### src/rtl/stopwatch_digit_source.sv
// -----------------------------------------------------------------------------
// stopwatch_digit_source
//
// Four-digit BCD stopwatch. It feeds the val3..val0 nibbles of a quad
// seven-segment display driver. Two raw push-buttons (start/stop and clear)
// are synchronised and debounced. The system clock is divided down to a
// count tick, and each tick advances a cascaded BCD counter.
//
// Parameters
//   TICK_DIV   : clock cycles per count tick (>= 2)
//   DEB_CYCLES : consecutive stable cycles before a button level is accepted (>= 2)
//
// Ports
//   clk      in   system clock, rising edge
//   rst_n    in   synchronous active-low reset
//   btn_ss   in   raw start/stop button (asynchronous, active-high)
//   btn_clr  in   raw clear button (asynchronous, active-high)
//   val3     out  thousands digit (BCD), registered
//   val2     out  hundreds digit (BCD), registered
//   val1     out  tens digit (BCD), registered
//   val0     out  units digit (BCD), registered
//   running  out  high while counting, registered
//   ovf      out  sticky 9999 -> 0000 wrap flag, registered
//
// Handshake note: there is no valid/ready interface. Each conditioned button
// produces a single-cycle press pulse. The run-control logic consumes that
// pulse on the clock edge that ends the pulse cycle. No back-pressure exists.
// -----------------------------------------------------------------------------

// -----------------------------------------------------------------------------
// stopwatch_btn_cond
//
// Conditions one button input: a two-flop synchroniser, then a counter-based
// debouncer, then rising-edge detection.
//
// Ports
//   clk      in   system clock
//   rst_n    in   synchronous active-low reset
//   btn_raw  in   raw asynchronous button level
//   press_o  out  one-cycle registered pulse on each accepted press
// -----------------------------------------------------------------------------
module stopwatch_btn_cond #(
  parameter int DEB_CYCLES = 1000000
) (
  input  logic clk,
  input  logic rst_n,
  input  logic btn_raw,
  output logic press_o
);

  localparam int DEB_W = (DEB_CYCLES > 2) ? $clog2(DEB_CYCLES) : 1;
  localparam logic [DEB_W-1:0] DEB_LAST = DEB_W'(DEB_CYCLES - 1);
  localparam logic [DEB_W-1:0] DEB_ONE  = DEB_W'(1);

  logic             sync1_q, sync1_d;
  logic             sync2_q, sync2_d;
  logic [DEB_W-1:0] cnt_q, cnt_d;
  logic             deb_q, deb_d;
  logic             deb_prev_q, deb_prev_d;
  logic             press_q, press_d;

  always_comb begin
    sync1_d    = btn_raw;
    sync2_d    = sync1_q;
    cnt_d      = '0;
    deb_d      = deb_q;
    // The counter only runs while the synchronised level disagrees with the
    // accepted level. Any agreement restarts the count, which is why a glitch
    // shorter than DEB_CYCLES is discarded.
    if (sync2_q != deb_q) begin
      if (cnt_q == DEB_LAST) begin
        deb_d = sync2_q;
        cnt_d = '0;
      end else begin
        cnt_d = cnt_q + DEB_ONE;
      end
    end
    deb_prev_d = deb_q;
    // Rising edge of the accepted level only. A release and a long hold give
    // no further pulse.
    press_d    = deb_q & ~deb_prev_q;
  end

  always_ff @(posedge clk) begin
    if (!rst_n) begin
      sync1_q    <= 1'b0;
      sync2_q    <= 1'b0;
      cnt_q      <= '0;
      deb_q      <= 1'b0;
      deb_prev_q <= 1'b0;
      press_q    <= 1'b0;
    end else begin
      sync1_q    <= sync1_d;
      sync2_q    <= sync2_d;
      cnt_q      <= cnt_d;
      deb_q      <= deb_d;
      deb_prev_q <= deb_prev_d;
      press_q    <= press_d;
    end
  end

  assign press_o = press_q;

endmodule

// -----------------------------------------------------------------------------
// Top level
// -----------------------------------------------------------------------------
module stopwatch_digit_source #(
  parameter int TICK_DIV   = 1000000,
  parameter int DEB_CYCLES = 1000000
) (
  input  logic       clk,
  input  logic       rst_n,
  input  logic       btn_ss,
  input  logic       btn_clr,
  output logic [3:0] val3,
  output logic [3:0] val2,
  output logic [3:0] val1,
  output logic [3:0] val0,
  output logic       running,
  output logic       ovf
);

  localparam int PRE_W = (TICK_DIV > 2) ? $clog2(TICK_DIV) : 1;
  localparam logic [PRE_W-1:0] PRE_LAST = PRE_W'(TICK_DIV - 1);
  localparam logic [PRE_W-1:0] PRE_ONE  = PRE_W'(1);

  logic ss_press;
  logic clr_press;

  stopwatch_btn_cond #(.DEB_CYCLES(DEB_CYCLES)) u_ss_cond (
    .clk     (clk),
    .rst_n   (rst_n),
    .btn_raw (btn_ss),
    .press_o (ss_press)
  );

  stopwatch_btn_cond #(.DEB_CYCLES(DEB_CYCLES)) u_clr_cond (
    .clk     (clk),
    .rst_n   (rst_n),
    .btn_raw (btn_clr),
    .press_o (clr_press)
  );

  logic [PRE_W-1:0] presc_q, presc_d;
  logic [3:0][3:0]  dig_q, dig_d;
  logic             running_q, running_d;
  logic             ovf_q, ovf_d;
  logic             tick;
  logic             carry;

  always_comb begin
    presc_d   = presc_q;
    dig_d     = dig_q;
    running_d = running_q;
    ovf_d     = ovf_q;
    carry     = 1'b0;

    // The tick uses the current (pre-toggle) running value. A start/stop
    // pulse that lands on the tick cycle therefore still applies that tick.
    tick = running_q && (presc_q == PRE_LAST);

    // The prescaler holds while stopped, so a restart resumes mid-period.
    if (running_q) begin
      if (tick) begin
        presc_d = '0;
      end else begin
        presc_d = presc_q + PRE_ONE;
      end
    end

    // BCD ripple: the carry starts as the tick and propagates through each
    // digit that is at 9. The >= guard keeps every digit inside 0..9.
    carry = tick;
    for (int i = 0; i < 4; i++) begin
      if (carry) begin
        if (dig_q[i] >= 4'd9) begin
          dig_d[i] = 4'd0;
        end else begin
          dig_d[i] = dig_q[i] + 4'd1;
          carry    = 1'b0;
        end
      end
    end
    // A carry out of the thousands digit means 9999 -> 0000.
    ovf_d = ovf_q | carry;

    if (ss_press) begin
      running_d = ~running_q;
    end

    // Clear overrides the tick in the same cycle. It does not touch running.
    if (clr_press) begin
      dig_d   = '0;
      presc_d = '0;
      ovf_d   = 1'b0;
    end
  end

  always_ff @(posedge clk) begin
    if (!rst_n) begin
      presc_q   <= '0;
      dig_q     <= '0;
      running_q <= 1'b0;
      ovf_q     <= 1'b0;
    end else begin
      presc_q   <= presc_d;
      dig_q     <= dig_d;
      running_q <= running_d;
      ovf_q     <= ovf_d;
    end
  end

  assign val0    = dig_q[0];
  assign val1    = dig_q[1];
  assign val2    = dig_q[2];
  assign val3    = dig_q[3];
  assign running = running_q;
  assign ovf     = ovf_q;

endmodule

### config.mk
export PLATFORM = ihp-sg13g2
export DESIGN_NAME = stopwatch_digit_source
export DESIGN_NICKNAME = d
export VERILOG_FILES = /design/src/rtl/stopwatch_digit_source.sv
export SDC_FILE = /design/constraint.sdc
export NUM_CORES = 1
export LEC_CHECK = 0
export ABC_AREA = 1
export BUFFER_PORTS_ARGS = -buffer_cell sg13g2_buf_2
export CORE_MARGIN = 18
export CORE_UTILIZATION = 64
export DETAILED_ROUTE_END_ITERATION = 16
export PLACE_DENSITY = 0.95
export REMOVE_ABC_BUFFERS = 1
export SLEW_MARGIN = 10
export SYNTH_ARGS = -nofsm -noshare
export SYNTH_HDL_FRONTEND = slang
export SYNTH_SLANG_ARGS = --single-unit
### constraint.sdc
create_clock -name clk -period 2.78 [get_ports clk]
set_clock_uncertainty 0.15 [all_clocks]
set_input_delay 0.278 -clock clk [delete_from_list [all_inputs] [get_ports clk]]
set_output_delay 0.278 -clock clk [all_outputs]
set_load 0.02 [all_outputs]
---- Word-level counts from Yosys, hierarchy flattened ----
Index checks and enable logic that the tools add are counted.
Widths: inputs -> output; s select.
storage, ports and cells
  bits in registers ....................... 88
  input port bits ......................... 4
  output and inout bits ................... 18
cells by class
  add/sub/neg operators ................... 7
  $lt $le $gt $ge ......................... 4
  equal/unequal tests ..................... 5
  mux-type cells .......................... 13
  bitwise operators ....................... 9
  reductions and logical operators ........ 6
operator list
  kind                   count
  $add 20x1->20 const B  3
  $eq 20x20->1 const B   3
  $mux 20                1
  $add 4x1->4 const B    4
  $ge 4x4->1 const B     4
  $mux 4                 4
  $mux 1                 8
  $not 1->1              6
  $reduce_or 3->1        2
  $reduce_and 2->1       2
  $and 1x1->1            2
  $ne 1x1->1             2
  $reduce_or 2->1        1
  $logic_and 1x1->1      1
  $or 1x1->1             1

---- Longest topological paths before layout ----
Gate-level depths: netlist of the first run.
  depth in word-level cells ............... 7
  mapped depth ............................ 17
  depth with buffers taken out ............ 17

---- Modules after synthesis ----
Synthesis of the first run repeated with hierarchy kept, for this count alone.
second synthesis, totals
  cell total of the unflattened synthesis .. 466
  area, all modules ....................... 7419.1 um^2
by module, submodules not included
  module                  times used  cells each  area an instance (um^2)  sequential area each (um^2)
  stopwatch_btn_cond      2           125         2037.6                   1224.7
  stopwatch_digit_source  1           216         3343.9                   1861.6

---- Worst setup path before layout of the first run ----
No wires, ideal clock.
  path type ............................... register to register
  start ................................... reg running_q, in the netlist running
  end ..................................... reg presc_q[18]
  library setup time ...................... 0.118 ns
  data arrival time ....................... 1.357 ns
  required time ........................... 2.512 ns
  setup slack ............................. 1.155 ns
  cell stages (with the launch flop) ...... 18
  buffers on the path ..................... 0
  clock period less this slack ............ 1.625 ns
  cells stage by stage .................... dfrbpq_1 > inv_1 > nor2_2 > nand3_1 > nor2_2 > nand2_2 > nor2_2 > nand2_2 > inv_2 > nand2b_2 > nor2_2 > nand2_2 > inv_2 > nand2_2 > nor2b_2 > nand2_2 > nand2b_1 > nor2_1
on the way
  longest elaborated chain between the ends .. 2
RTL lines
  element                 line  text
  from (decl)             148   logic running_q, running_d;
  from (signal assigned)  210   running_q <= running_d;
  $logic_and 1x1->1       162   tick = running_q && (presc_q == PRE_LAST);
  $mux 20                 166   if (tick) begin
  to (signal assigned)    208   presc_q <= presc_d;
  to (decl)               146   logic [PRE_W-1:0] presc_q, presc_d;
Several ways; a longest one is shown, not always the timed one.
A chain may end at the register's enable or synchronous reset.

---- Final worst setup path of the first run ----
Same ends and word-level chain as after synthesis.

==> summary.txt, run 1 <==
Place
  • I/O Buffers: 21
  • Routability cong.: 0.484
  • DP Wirelength: 8720 um

Worst setup path
  • Critical Path End Type: flip-flop
  • CP endpoint: presc_q[18]$_SDFFE_PP0P_
  • CP startpoint kind: flip-flop
  • Cell Chain, Critical Path: inv_1 -> nor2_2 -> nand3_1 -> nor2_2 -> nand2_2 -> nor2_2 -> nand2_2 -> inv_2 -> nand2b_2 -> nor2_2 -> nand2_2 -> inv_2 -> nand2_2 -> nor2b_2 -> nand2_2 -> nand2b_1 -> nor2_1
  • Reg-to-reg critical path startpoint: running$_SDFFE_PN0P_
  • Crit Path Class: flip-flop to flip-flop
  • Worst EP arrival: ~1.9 ns
  • Worst r2r path cells: 17
  • CP dominant cell by count: nand2_2
  • Crit-path slowest cell: dfrbpq_1
  • Crit-path max FO: 6
  • Reg2reg end: presc_q[18]$_SDFFE_PP0P_
  • Required time of the critical path: 2.85 ns
  • Worst path max stage delay: 0.25 ns
  • Critical Path Start: running$_SDFFE_PN0P_
  • Reg2Reg Setup Slack: roughly 0.9 ns

Logic synthesis
  • Most used DFF post-synth: dfrbpq_1
  • Cell Area, Synth: 7590 sq um
  • Top-area cell type share of the netlist area: 56.8%
  • Distinct cells, synth: 28
  • Post-synthesis sequential area ratio: 56.8%
  • YS warnings: 1
  • Synth Instances: 480
  • Yosys reg bits: 88
  • Area contributors post-synth: dfrbpq_1 (57%), nor3_1 (7.1%), nor2_1 (6.5%), inv_1 (6.2%), nand2_1 (3.7%)
  • Cell taking the most area after synthesis: dfrbpq_1
  • Avg Cell Area, Syn: 15.8 sq um

Layout
  • Final Net Count: approximately 620
  • Fin util: 77.6%
  • Ratio of cells with drive above 1 in the final layout: 11.0%
  • Inserted Diodes: 0
  • Area Overhead vs Synth: 17.4%

Pwr
  • Tot Pwr: 0.00250 W
  • PwrDens: 281 nW/um^2
  • VDD IR max: 3.80 mV
  • Leak Pwr: 206 nW

Job
  • MaxCap Viol Count: 0

Route
  • Metal4 routed wirelength: 720 um
  • Vias per cell: 5.61
  • Max Used Layer: Metal4
  • WL/cell: about 19 um
  • Final ANT Viol Nets: 0
  • WL Metal2: 6690 um
  • Post-Route WL: 11,700 um
  • First-pass DRT Iterations: 5
  • Via count: around 3,500
  • Drt drc: 0
  • Routed Metal3 length: 4310 um
  • Drt initial violations: about 340

Die
  • Initial core utilization: 66.1%
  • Tapcell count: 0
  • Num rows: 28
  • Die Span X: 145 um
  • Core area: 11,500 sq um
  • Die Span Y: 145 um
  • Die area: about 21,000 sq um
  • IO Pins: 22

STA
  • Highest Clock Rate: roughly 530 MHz
  • Final hold slack: 0.0135 ns
  • Rel. slew slack: 83.3%
  • Slew @ Worst Pin: 0.420 ns
  • RSZ-0062 raised after global routing: no
  • Final Max Tran Viols: 0
  • Tcrit/Tclk final: 67.5%
  • Final Hold Fails: 0
  • Final min period: about 1.9 ns
  • Max-fanout violation count: 1
  • Setup TNS: 0 ns
  • Endpoints failing setup: 0

Global routing
  • Number of global-route vias before repair: 3,436
  • GRT Util Overall: 8.03%
  • Initial antenna violation count: 0
  • Largest net degree at the start of global routing: 17
  • Grt ovf: 0
  • First-pass GRT wire length: 20,000 um

Clock network
  • # H-tree levels: 4
  • Max Root-Sink Buffers: 2
  • CTS tree: done
  • Clock tree sinks: 88
  • Worst-Skew Late Latency: 0.34 ns
  • Root Buffer: buf_4
  • Postcts setup bufs: 0
  • Total CTS buffers: 17
  • Clk pin slew, worst setup/hold paths: 0.04 ns

Run status
  • Status: finished, violations left
  • Failing checks: max-fanout violations

Worst hold path
  • Min-delay worst type: input pin to flip-flop
  • Hold depth: 3
[registers in the layout, summed over array words and instances (netlist names), 4 cells and up]
name and count:
u_clr_cond.cnt_q 20, val3 4, u_ss_cond.cnt_q 20, val2 4
val1 4, presc_q 20, val0 4
[worst min-delay path by stage]
stage | startpoint | endpoint | slack, ns
2_1_floorplan | u_clr_cond.deb_prev_q$_SDFF_PN0_ | u_clr_cond.press_o$_SDFF_PN0_ | 0.07
3_3_place_gp | u_ss_cond.deb_prev_q$_SDFF_PN0_ | u_ss_cond.press_o$_SDFF_PN0_ | 0.07
3_5_place_dp | u_clr_cond.deb_prev_q$_SDFF_PN0_ | u_clr_cond.press_o$_SDFF_PN0_ | 0.08
4_1_cts | rst_n | running$_SDFFE_PN0P_ | 0.005
5_1_grt | rst_n | running$_SDFFE_PN0P_ | 0.009
6_report | rst_n | running$_SDFFE_PN0P_ | 0.01
[cells in the mapped netlist (2+ instances only)]
cell type,number
nor3_2,11
nand3b_1,4
nand4_1,14
and4_1,3
nor2b_1,10
inv_1,86
buf_1,5
nand2_2,7
a21oi_1,22
inv_2,2
nor2_1,68
xor2_1,2
o21ai_1,17
nor3_1,59
nor4_1,12
nand2_1,39
a221oi_1,4
dfrbpq_1,88
inv_4,2
nand2b_1,4
nand3_1,9
nor2_2,6
[critical path: cells and delay by family (launching register included)]
family | cells | cell delay [ns]
and+or+nand+nor | 14 | 1.13
buffers and inverters | 3 | 0.23
DFF | 1 | 0.25
[layout by cell type, fill, tap and decap left out, types with 3 or more instances in the layout]
cell,count
nand2_1,39
tiehi,88
dfrbpq_1,88
nor3_2,11
and4_1,3
nor2b_1,10
nor3_1,59
o21ai_1,17
nand2b_1,4
nor4_1,12
buf_8,16
nor2_2,6
nand2_2,7
a21oi_1,22
nor2_1,68
nand3b_1,4
buf_2,21
buf_1,9
nand4_1,14
nand3_1,9
a221oi_1,4
inv_1,94
[per-stage QoR]
stage               area [sq um]  std cells  worst slack (ns)
global route                8910        619             0.655
CTS                         8910        619             0.914
detailed placement          8440        592             0.965
floorplan                   8180        562              1.15
finish                      8910        619             0.903
global placement            8440        592              1.05
[report_power, final]
part | switching [W] | internal (W) | total, W
logic | 0.0000272 | 0.00000625 | 0.0000335
registers | 0.00000125 | 0.00171 | 0.00172
clock network | 0.000312 | 0.000442 | 0.000755
[layer usage]
| layer | track usage [%] | vias up |
|---|---|---|
| Metal1 | - | 1826 |
| Metal2 | 23.3 | 1508 |
| Metal3 | 10.5 | 139 |
| Metal4 | 0 | 0 |
| Metal5 | 0 | - |
[timing repair]
action,in CTS,in global routing
resized for setup,0,0
endpoints found under the hold margin,2,0
hold buffers,2,0
[cell type report]
class / instances / area [sq um]
Inverter: 90 / 504
Tie cell: 88 / 639
Clock buffer: 17 / 392
Timing Repair Buffer: 32 / 288
Fill cell: 473 / 2580
Clock inverter: 8 / 43.5
Multi-Input combinational cell: 296 / 2730
Sequential cell: 88 / 4310
[logic make-up (layout without fill, tap and decap cells)]
logic type                Yosys count  in the layout  share of synthesized area [%]
and+or+nand+nor                   249            249                           29.8
DFF                                88             88                           56.8
other                               1             88                         0.0957
buffers and inverters              95            147                           7.13
AOI/OAI and AO/OA                  44             44                           5.60
xor gates and xnor gates            3              3                          0.574
Note: power is estimated with default switching activity, not from simulation.
==> run 2, diff against run 1 <==
--- a/config.mk
+++ b/config.mk
@@ -8,9 +8,9 @@
 export ABC_AREA = 1
 export BUFFER_PORTS_ARGS = -buffer_cell sg13g2_buf_2
 export CORE_MARGIN = 18
-export CORE_UTILIZATION = 64
+export CORE_UTILIZATION = 54
 export DETAILED_ROUTE_END_ITERATION = 16
-export PLACE_DENSITY = 0.95
+export PLACE_DENSITY = 0.88
 export REMOVE_ABC_BUFFERS = 1
 export SLEW_MARGIN = 10
 export SYNTH_ARGS = -nofsm -noshare
==> constraint.sdc (replaced) <==
create_clock -name clk -period 1.53 [get_ports clk]
set_clock_uncertainty 0.15 [all_clocks]
set_input_delay 0.153 -clock clk [delete_from_list [all_inputs] [get_ports clk]]
set_output_delay 0.153 -clock clk [all_outputs]
set_load 0.02 [all_outputs]
==> run 2 against run 1 <==
Compared with the run above:
- the flow finishes with violations (max-fanout violations, negative setup slack)
- global-route usage down 0.23 points
- total power is 83% higher
- largest cell class unchanged
- routed wire length up 16%
- utilization fell by 5.3 points
- maximum frequency grew 8.0%
- sequential share of layout area decreased by 5.1 points
==> summary.txt, run 2 (synthesis results as in run 1) <==
Pwr
  • Comb pwr share: ~1.6%
  • Clock share of power: 30.2%
  • VDD IR max: roughly 7.0 mV
  • Share of power burned in registers: between 60% and 70%
  • Leak Pwr: about 300 nW
  • Net switching power: 0.000638 W
  • PwrDens: 458 nW/um^2
  • Int Pwr: between 0.003 and 0.004 W
  • Sw frac: 13.9%

Layout
  • Commonest non-fill, non-tap cell in the layout: buf_1
  • Ratio of cells with drive above 1 in the final layout: between 10% and 20%
  • Largest registers: presc_q (20), u_clr_cond.cnt_q (20), u_ss_cond.cnt_q (20)
  • Area Overhead vs Synth: 31.7%
  • Finished layout cell area: 9990 sq um
  • Most frequent cells in the layout: buf_1 (97), tiehi (88), inv_1 (82)
  • Final Net Count: 721
  • Fin util: ~72%
  • Inserted Diodes: 0

Clock network
  • Max Root-Sink Buffers: 2
  • CTS tree: done
  • Clock tree sinks: 88
  • # H-tree levels: 4
  • Total CTS buffers: 17
  • Root Buffer: buf_4
  • Clk pin slew, worst setup/hold paths: 0.03 ns
  • Worst-Skew Late Latency: 0.33 ns

Route
  • WL Metal2: approximately 8100 um
  • Routed Metal3 length: 4710 um
  • Drt drc: 0
  • Final ANT Viol Nets: 0
  • Metal4 routed wirelength: 814 um
  • WL/cell: between 15 and 20 um
  • Post-Route WL: between 10,000 and 15,000 um
  • Vias per cell: 5.44
  • Drt initial violations: 240
  • Via count: 3,934
  • First-pass DRT Iterations: 5

Job
  • MaxCap Viol Count: 0

Place
  • Routability cong.: 0.467
  • I/O Buffers: 21
  • DP Wirelength: between 8000 and 9000 um
  • Dpl cell area: 8700 sq um
  • Dpl ws: -0.0895 ns

Worst setup path
  • Reg2Reg Setup Slack: -0.21 ns
  • Worst EP arrival: 1.79 ns
  • Cell Chain, Critical Path: nand2_2 -> nor3_2 -> nand4_1 -> nor3_2 -> nand4_1 -> nor3_2 -> nand3_1 -> buf_1 -> nor3_2 -> nor2b_1 -> nor2_1
  • Reg-to-reg critical path startpoint: u_clr_cond.cnt_q[1]$_SDFF_PP0_
  • Crit-path slowest cell: dfrbpq_2
  • Crit path max-delay family: simple AND/OR/NAND/NOR gates
  • Critical Path End Type: flip-flop
  • Required time of the critical path: 1.59 ns
  • Reg2reg end: u_clr_cond.cnt_q[19]$_SDFF_PP0_
  • Buffers & Inverters on Critical Path: 1
  • CP dominant cell by count: nor3_2
  • Worst r2r path cells: 11
  • Worst path max stage delay: 0.20 ns
  • Crit-path max FO: 3
  • Crit Path Class: flip-flop to flip-flop
  • CP startpoint kind: flip-flop

STA
  • Endpoints failing setup: 21
  • Final Max Tran Viols: 0
  • Max-fanout violation count: 1
  • Tcrit/Tclk final: 114%
  • Final Hold Fails: 0
  • Final min period: ~1.7 ns
  • Highest Clock Rate: 575 MHz
  • Setup ws final: -0.208 ns
  • Final hold slack: 0.0807 ns
  • Setup TNS: -1.76 ns
  • Rel. slew slack: 88.8%
  • Slew @ Worst Pin: 0.281 ns
  • RSZ-0062 raised after global routing: yes

Die
  • Initial core utilization: 54.8%
  • Num rows: 31
  • Die area: 23,900 sq um
  • Tapcell count: 0
  • Core area: 13,800 sq um
  • IO Pins: 22
  • Die Span X: 155 um
  • Die Span Y: around 150 um

Worst hold path
  • Worst Hold Path EP: u_ss_cond.press_o$_SDFF_PN0_
  • Min-delay src: u_ss_cond.deb_prev_q$_SDFF_PN0_
  • Hold depth: 1
  • Min-delay worst type: flip-flop to flip-flop

Global routing
  • GRT Util Overall: under 10%
  • Number of global-route vias before repair: ~3,800
  • First-pass GRT wire length: 22,000 um
  • Grt ovf: 0
  • Initial antenna violation count: 0
  • Largest net degree at the start of global routing: 17

Run status
  • Status: finished, violations left
  • Failing checks: max-fanout violations, negative setup slack
[run 2: changes by cell type in the layout (fill, tap and decap cells not counted), sizes merged]
cell	before	now
dlygate4sd3	2	5
buf	47	148
[run 2: per-layer routing]
layer   GRT usage [%]  share of wire, %
Metal3           10.1                35
Metal5              0             0.081
Metal2           22.3                59
Metal4          0.425               6.0
[run 2: metrics by stage]
stage,instances,total power (W)
after CTS,708,0.00459
after global placement,626,0.00320
after detailed placement,626,0.00321
after floorplan,562,0.00319
after global routing,723,0.00470
final,723,0.00458
[run 2: worst reg2reg max path, stage by stage (launching register included)]
cell	delay (ns)
dfrbpq_2	0.20
nand2_2	0.06
nor3_2	0.08
nand4_1	0.18
nor3_2	0.12
nand4_1	0.17
nor3_2	0.13
nand3_1	0.18
buf_1	0.12
nor3_2	0.12
nor2b_1	0.05
nor2_1	0.06
[run 2: power groups by stage]
stage | registers (W) | clock network, W | logic [W]
after floorplan | 0.00315 | 0 | 0.0000372
after global placement | 0.00315 | 0 | 0.0000536
after detailed placement | 0.00315 | 0 | 0.0000544
after CTS | 0.00312 | 0.00141 | 0.0000628
after global routing | 0.00312 | 0.00150 | 0.0000847
final | 0.00312 | 0.00138 | 0.0000747
[run 2: worst max path at each step]
stage                                               from                              end  slack [ns]  depth (start not counted)
final                     u_clr_cond.cnt_q[1]$_SDFF_PP0_  u_clr_cond.cnt_q[19]$_SDFF_PP0_       -0.21                         11
after global routing             presc_q[0]$_SDFFE_PP0P_         presc_q[18]$_SDFFE_PP0P_       -0.28                         17
after CTS                 u_clr_cond.cnt_q[2]$_SDFF_PP0_  u_clr_cond.cnt_q[18]$_SDFF_PP0_       -0.08                         10
after detailed placement  u_clr_cond.cnt_q[1]$_SDFF_PP0_  u_clr_cond.cnt_q[19]$_SDFF_PP0_       -0.09                         10
after global placement    u_clr_cond.cnt_q[1]$_SDFF_PP0_  u_clr_cond.cnt_q[19]$_SDFF_PP0_       -0.03                         10
after floorplan                     running$_SDFFE_PN0P_         presc_q[18]$_SDFFE_PP0P_        -0.1                         17
[run 2: layout make-up]
type / count / area (sq um)
inverter: 90 / 530
timing repair buffer: 136 / 1140
multi-input combinational: 296 / 2920
fill: 581 / 3840
tie: 88 / 639
clock buffer: 17 / 392
sequential: 88 / 4330
clock inverter: 8 / 43.5
[run 2: what timing repair did]
item,in CTS,in global routing
endpoints found under the hold margin,11,0
resized for setup,22,49
setup buffers,52,36
pin swaps,8,28
hold buffers,5,0
endpoints found under the setup margin,17,60
==> run 3, diff against run 2 <==
--- a/config.mk
+++ b/config.mk
@@ -6,13 +6,14 @@
 export NUM_CORES = 1
 export LEC_CHECK = 0
 export ABC_AREA = 1
-export BUFFER_PORTS_ARGS = -buffer_cell sg13g2_buf_2
 export CORE_MARGIN = 18
-export CORE_UTILIZATION = 54
+export CORE_UTILIZATION = 55
 export DETAILED_ROUTE_END_ITERATION = 16
-export PLACE_DENSITY = 0.88
+export DONT_BUFFER_PORTS = 1
+export PLACE_DENSITY = 0.87
 export REMOVE_ABC_BUFFERS = 1
 export SLEW_MARGIN = 10
 export SYNTH_ARGS = -nofsm -noshare
 export SYNTH_HDL_FRONTEND = slang
+export SYNTH_HIERARCHICAL = 1
 export SYNTH_SLANG_ARGS = --single-unit
==> run 3 against run 2 <==
Compared with the run above:
- the flow still finishes with violations (max-fanout violations, negative setup slack)
- non-clock buffer count is 10 lower
- total power is 0.20% higher
- hold slack better by 0.0011 ns
- register-to-register slack better by 0.04 ns
- cell count is 3.5% lower
- die area is 3.1% lower
- maximum frequency is 2.5% higher
- via count is 4.5% lower
- clock-buffer cell count stayed put
- largest cell class unchanged
- largest power group unchanged
- highest routed layer unchanged
==> summary.txt, run 3 <==
Worst setup path
  • Cell Chain, Critical Path: nand2_2 -> nor3_2 -> nand4_1 -> buf_2 -> nor3_2 -> nand3_1 -> nor3_2 -> nand3_1 -> nor3_2 -> buf_1 -> o21ai_1 -> nor2_1
  • WP depth: 12
  • Required time of the critical path: 1.60 ns
  • Reg2Reg Setup Slack: -0.16 ns
  • Worst r2r path cells: 12
  • CP dominant cell by count: nor3_2
  • Reg-to-reg critical path startpoint: u_clr_cond/cnt_q[0]$_SDFF_PP0_
  • Crit-path slowest cell: dfrbpq_2
  • Critical Path End Type: flip-flop
  • Buffers & Inverters on Critical Path: 2
  • Critical Path Start: u_clr_cond/cnt_q[0]$_SDFF_PP0_
  • Worst EP arrival: 1.76 ns
  • Worst path max stage delay: 0.20 ns
  • Reg2reg end: u_clr_cond/cnt_q[17]$_SDFF_PP0_
  • CP startpoint kind: flip-flop
  • Crit-path max FO: 5
  • Crit path max-delay family: simple AND/OR/NAND/NOR gates
  • Crit Path Class: flip-flop to flip-flop

Logic synthesis
  • Area contributors post-synth: dfrbpq_1 (58%), nor2_1 (8.4%), nor3_1 (6.7%), inv_1 (5.6%), nand2_1 (4.4%)
  • Cell taking the most area after synthesis: dfrbpq_1
  • Commonest cells post-synth: dfrbpq_1 (88), nor2_1 (86), inv_1 (76)
  • Cell Area, Synth: 7420 sq um
  • Distinct cells, synth: 26
  • Synth Instances: roughly 470
  • Top-area cell type share of the netlist area: 58.1%
  • Post-synthesis sequential area ratio: 58.1%
  • Yosys reg bits: 88
  • YS warnings: 5
  • Most numerous cell in the Yosys netlist: dfrbpq_1
  • Avg Cell Area, Syn: 15.9 sq um
  • Most used DFF post-synth: dfrbpq_1

Place
  • I/O Buffers: 0
  • DP Wirelength: between 8000 and 9000 um
  • Routability cong.: 0.474
  • Dpl ws: -0.115 ns
  • Dpl cells: 608

Worst hold path
  • Min-delay src: u_clr_cond/deb_prev_q$_SDFF_PN0_
  • Worst Hold Path EP: u_clr_cond/press_o$_SDFF_PN0_
  • Min-delay worst type: flip-flop to flip-flop
  • Hold depth: 1

Layout
  • Commonest non-fill, non-tap cell in the layout: buf_1
  • Largest registers: presc_q (20), u_clr_cond/cnt_q (20), u_ss_cond/cnt_q (20)
  • Finished Layout Cells: around 700
  • Inserted Diodes: 0
  • Most frequent cells in the layout: buf_1 (97), tiehi (88), dfrbpq_1 (74)
  • Ratio of cells with drive above 1 in the final layout: 21.1%
  • Fin util: 74.8%
  • Final Net Count: a little under 700
  • Area Overhead vs Synth: 32.3%

STA
  • Final Hold Fails: 0
  • Final min period: 1.69 ns
  • Rel. slew slack: 92.0%
  • Slew @ Worst Pin: 0.200 ns
  • RSZ-0062 raised after global routing: yes
  • Endpoints failing setup: 27
  • Final hold slack: 0.0818 ns
  • Highest Clock Rate: 590 MHz
  • Tcrit/Tclk final: 111%
  • Final Max Tran Viols: 0
  • Setup ws final: -0.165 ns
  • Max-fanout violation count: 1

Run status
  • Failing checks: max-fanout violations, negative setup slack
  • Status: finished, violations left

Route
  • Post-Route WL: 13,800 um
  • Final ANT Viol Nets: 0
  • Via count: 3,758
  • Drt initial violations: between 300 and 400
  • Vias per cell: 5.38
  • First-pass DRT Iterations: 4
  • Drt drc: 0
  • WL/cell: 19.8 um

Die
  • IO Pins: 22
  • Die area: 23,100 sq um
  • Num rows: 30
  • Initial core utilization: 56.6%
  • Die Span Y: 152 um
  • Tapcell count: 0
  • Core area: 13,100 sq um
  • Die Span X: around 150 um

Clock network
  • Max Root-Sink Buffers: 2
  • Clock tree sinks: 88
  • Root Buffer: buf_4
  • Clk pin slew, worst setup/hold paths: 0.03 ns
  • Worst-Skew Late Latency: 0.34 ns
  • Total CTS buffers: 17
  • CTS tree: done
  • # H-tree levels: 4

Global routing
  • GRT Util Overall: 7.52%
  • Initial antenna violation count: 0
  • First-pass GRT wire length: 20,300 um
  • Number of global-route vias before repair: approximately 3,500
  • Grt ovf: 0
  • Largest net degree at the start of global routing: 17

Pwr
  • Tot Pwr: between 0.004 and 0.005 W
  • VDD IR max: about 9.1 mV
  • Leak Pwr: 269 nW
  • PwrDens: 468 nW/um^2

Job
  • MaxCap Viol Count: 0
## run 3: cell types whose count changed after synthesis, sizes merged, moves of 3 or more
cell / previous run / this run
nor4: 12 / 4
nor2b: 11 / 8
inv: 90 / 78
nand2b: 5 / 8
nor2: 74 / 90
and4: 3 / 0
nor3: 70 / 66
nand4: 14 / 6
and2: 0 / 4
nand2: 46 / 52
a21oi: 22 / 15
nand3: 9 / 12
## run 3: area by class of cell
type | count | area, sq um
tie cells | 88 | 639
flip-flops and latches | 88 | 4340
multi-input cells | 293 | 2900
repair buffers | 126 | 1050
clock inverters | 8 | 43.5
fillers | 520 | 3310
clock buffers | 17 | 392
inverters | 78 | 457
## run 3: logic make-up (layout without fill, tap and decap cells)
logic type | Yosys count | count (layout) | share of synthesized area (%)
AO/OA/AOI/OAI | 33 | 33 | 4.26
XOR/XNOR | 5 | 5 | 0.978
buffers and inverters | 82 | 229 | 6.16
flip-flops | 88 | 88 | 58.1
other | 3 | 88 | 0.293
AND/OR/NAND/NOR | 255 | 255 | 30.2
## run 3: timing repair
action	4_1_cts	5_1_grt
setup buffers	58	39
pin swaps	8	22
hold buffers	5	0
setup endpoints to repair	18	68
resized for setup	34	69
endpoints found under the hold margin	25	0
## run 3: report_power, final
part	switching, W	internal [W]
Clock	0.000591	0.000805
Sequential	0.00000175	0.00312
Combinational	0.0000554	0.0000181
## run 3: worst register-to-register path: stages, from the launching register on
cell      delay [ns]
dfrbpq_2        0.20
nand2_2         0.06
nor3_2          0.09
nand4_1         0.13
buf_2           0.11
nor3_2          0.09
nand3_1         0.13
nor3_2          0.10
nand3_1         0.12
nor3_2          0.17
buf_1           0.12
o21ai_1         0.06
nor2_1          0.06
## run 3: per-layer routing
| metal | vias to the layer above | wire length, um | global-route usage [%] |
|---|---|---|---|
| Metal1 | 1941 | - | - |
| Metal2 | 1656 | 8360 | 22.8 |
| Metal3 | 158 | 4510 | 9.04 |
| Metal4 | 3 | 904 | 0 |
| Metal5 | - | 28 | 0 |
## run 3: worst max-delay path by stage
stage / to
3_3_place_gp: u_ss_cond/cnt_q[19]$_SDFF_PP0_
2_1_floorplan: u_clr_cond/cnt_q[18]$_SDFF_PP0_
6_report: u_clr_cond/cnt_q[17]$_SDFF_PP0_
3_5_place_dp: u_clr_cond/cnt_q[17]$_SDFF_PP0_
5_1_grt: u_clr_cond/cnt_q[17]$_SDFF_PP0_
4_1_cts: u_clr_cond/cnt_q[17]$_SDFF_PP0_
## run 3: metrics by stage
stage               TNS, ns  instance area, sq um
floorplan             -1.58                  8010
global placement    -0.0251                  8470
detailed placement   -0.960                  8470
CTS                   -1.02                  9520
global route          -6.76                  9810
finish                -2.34                  9810
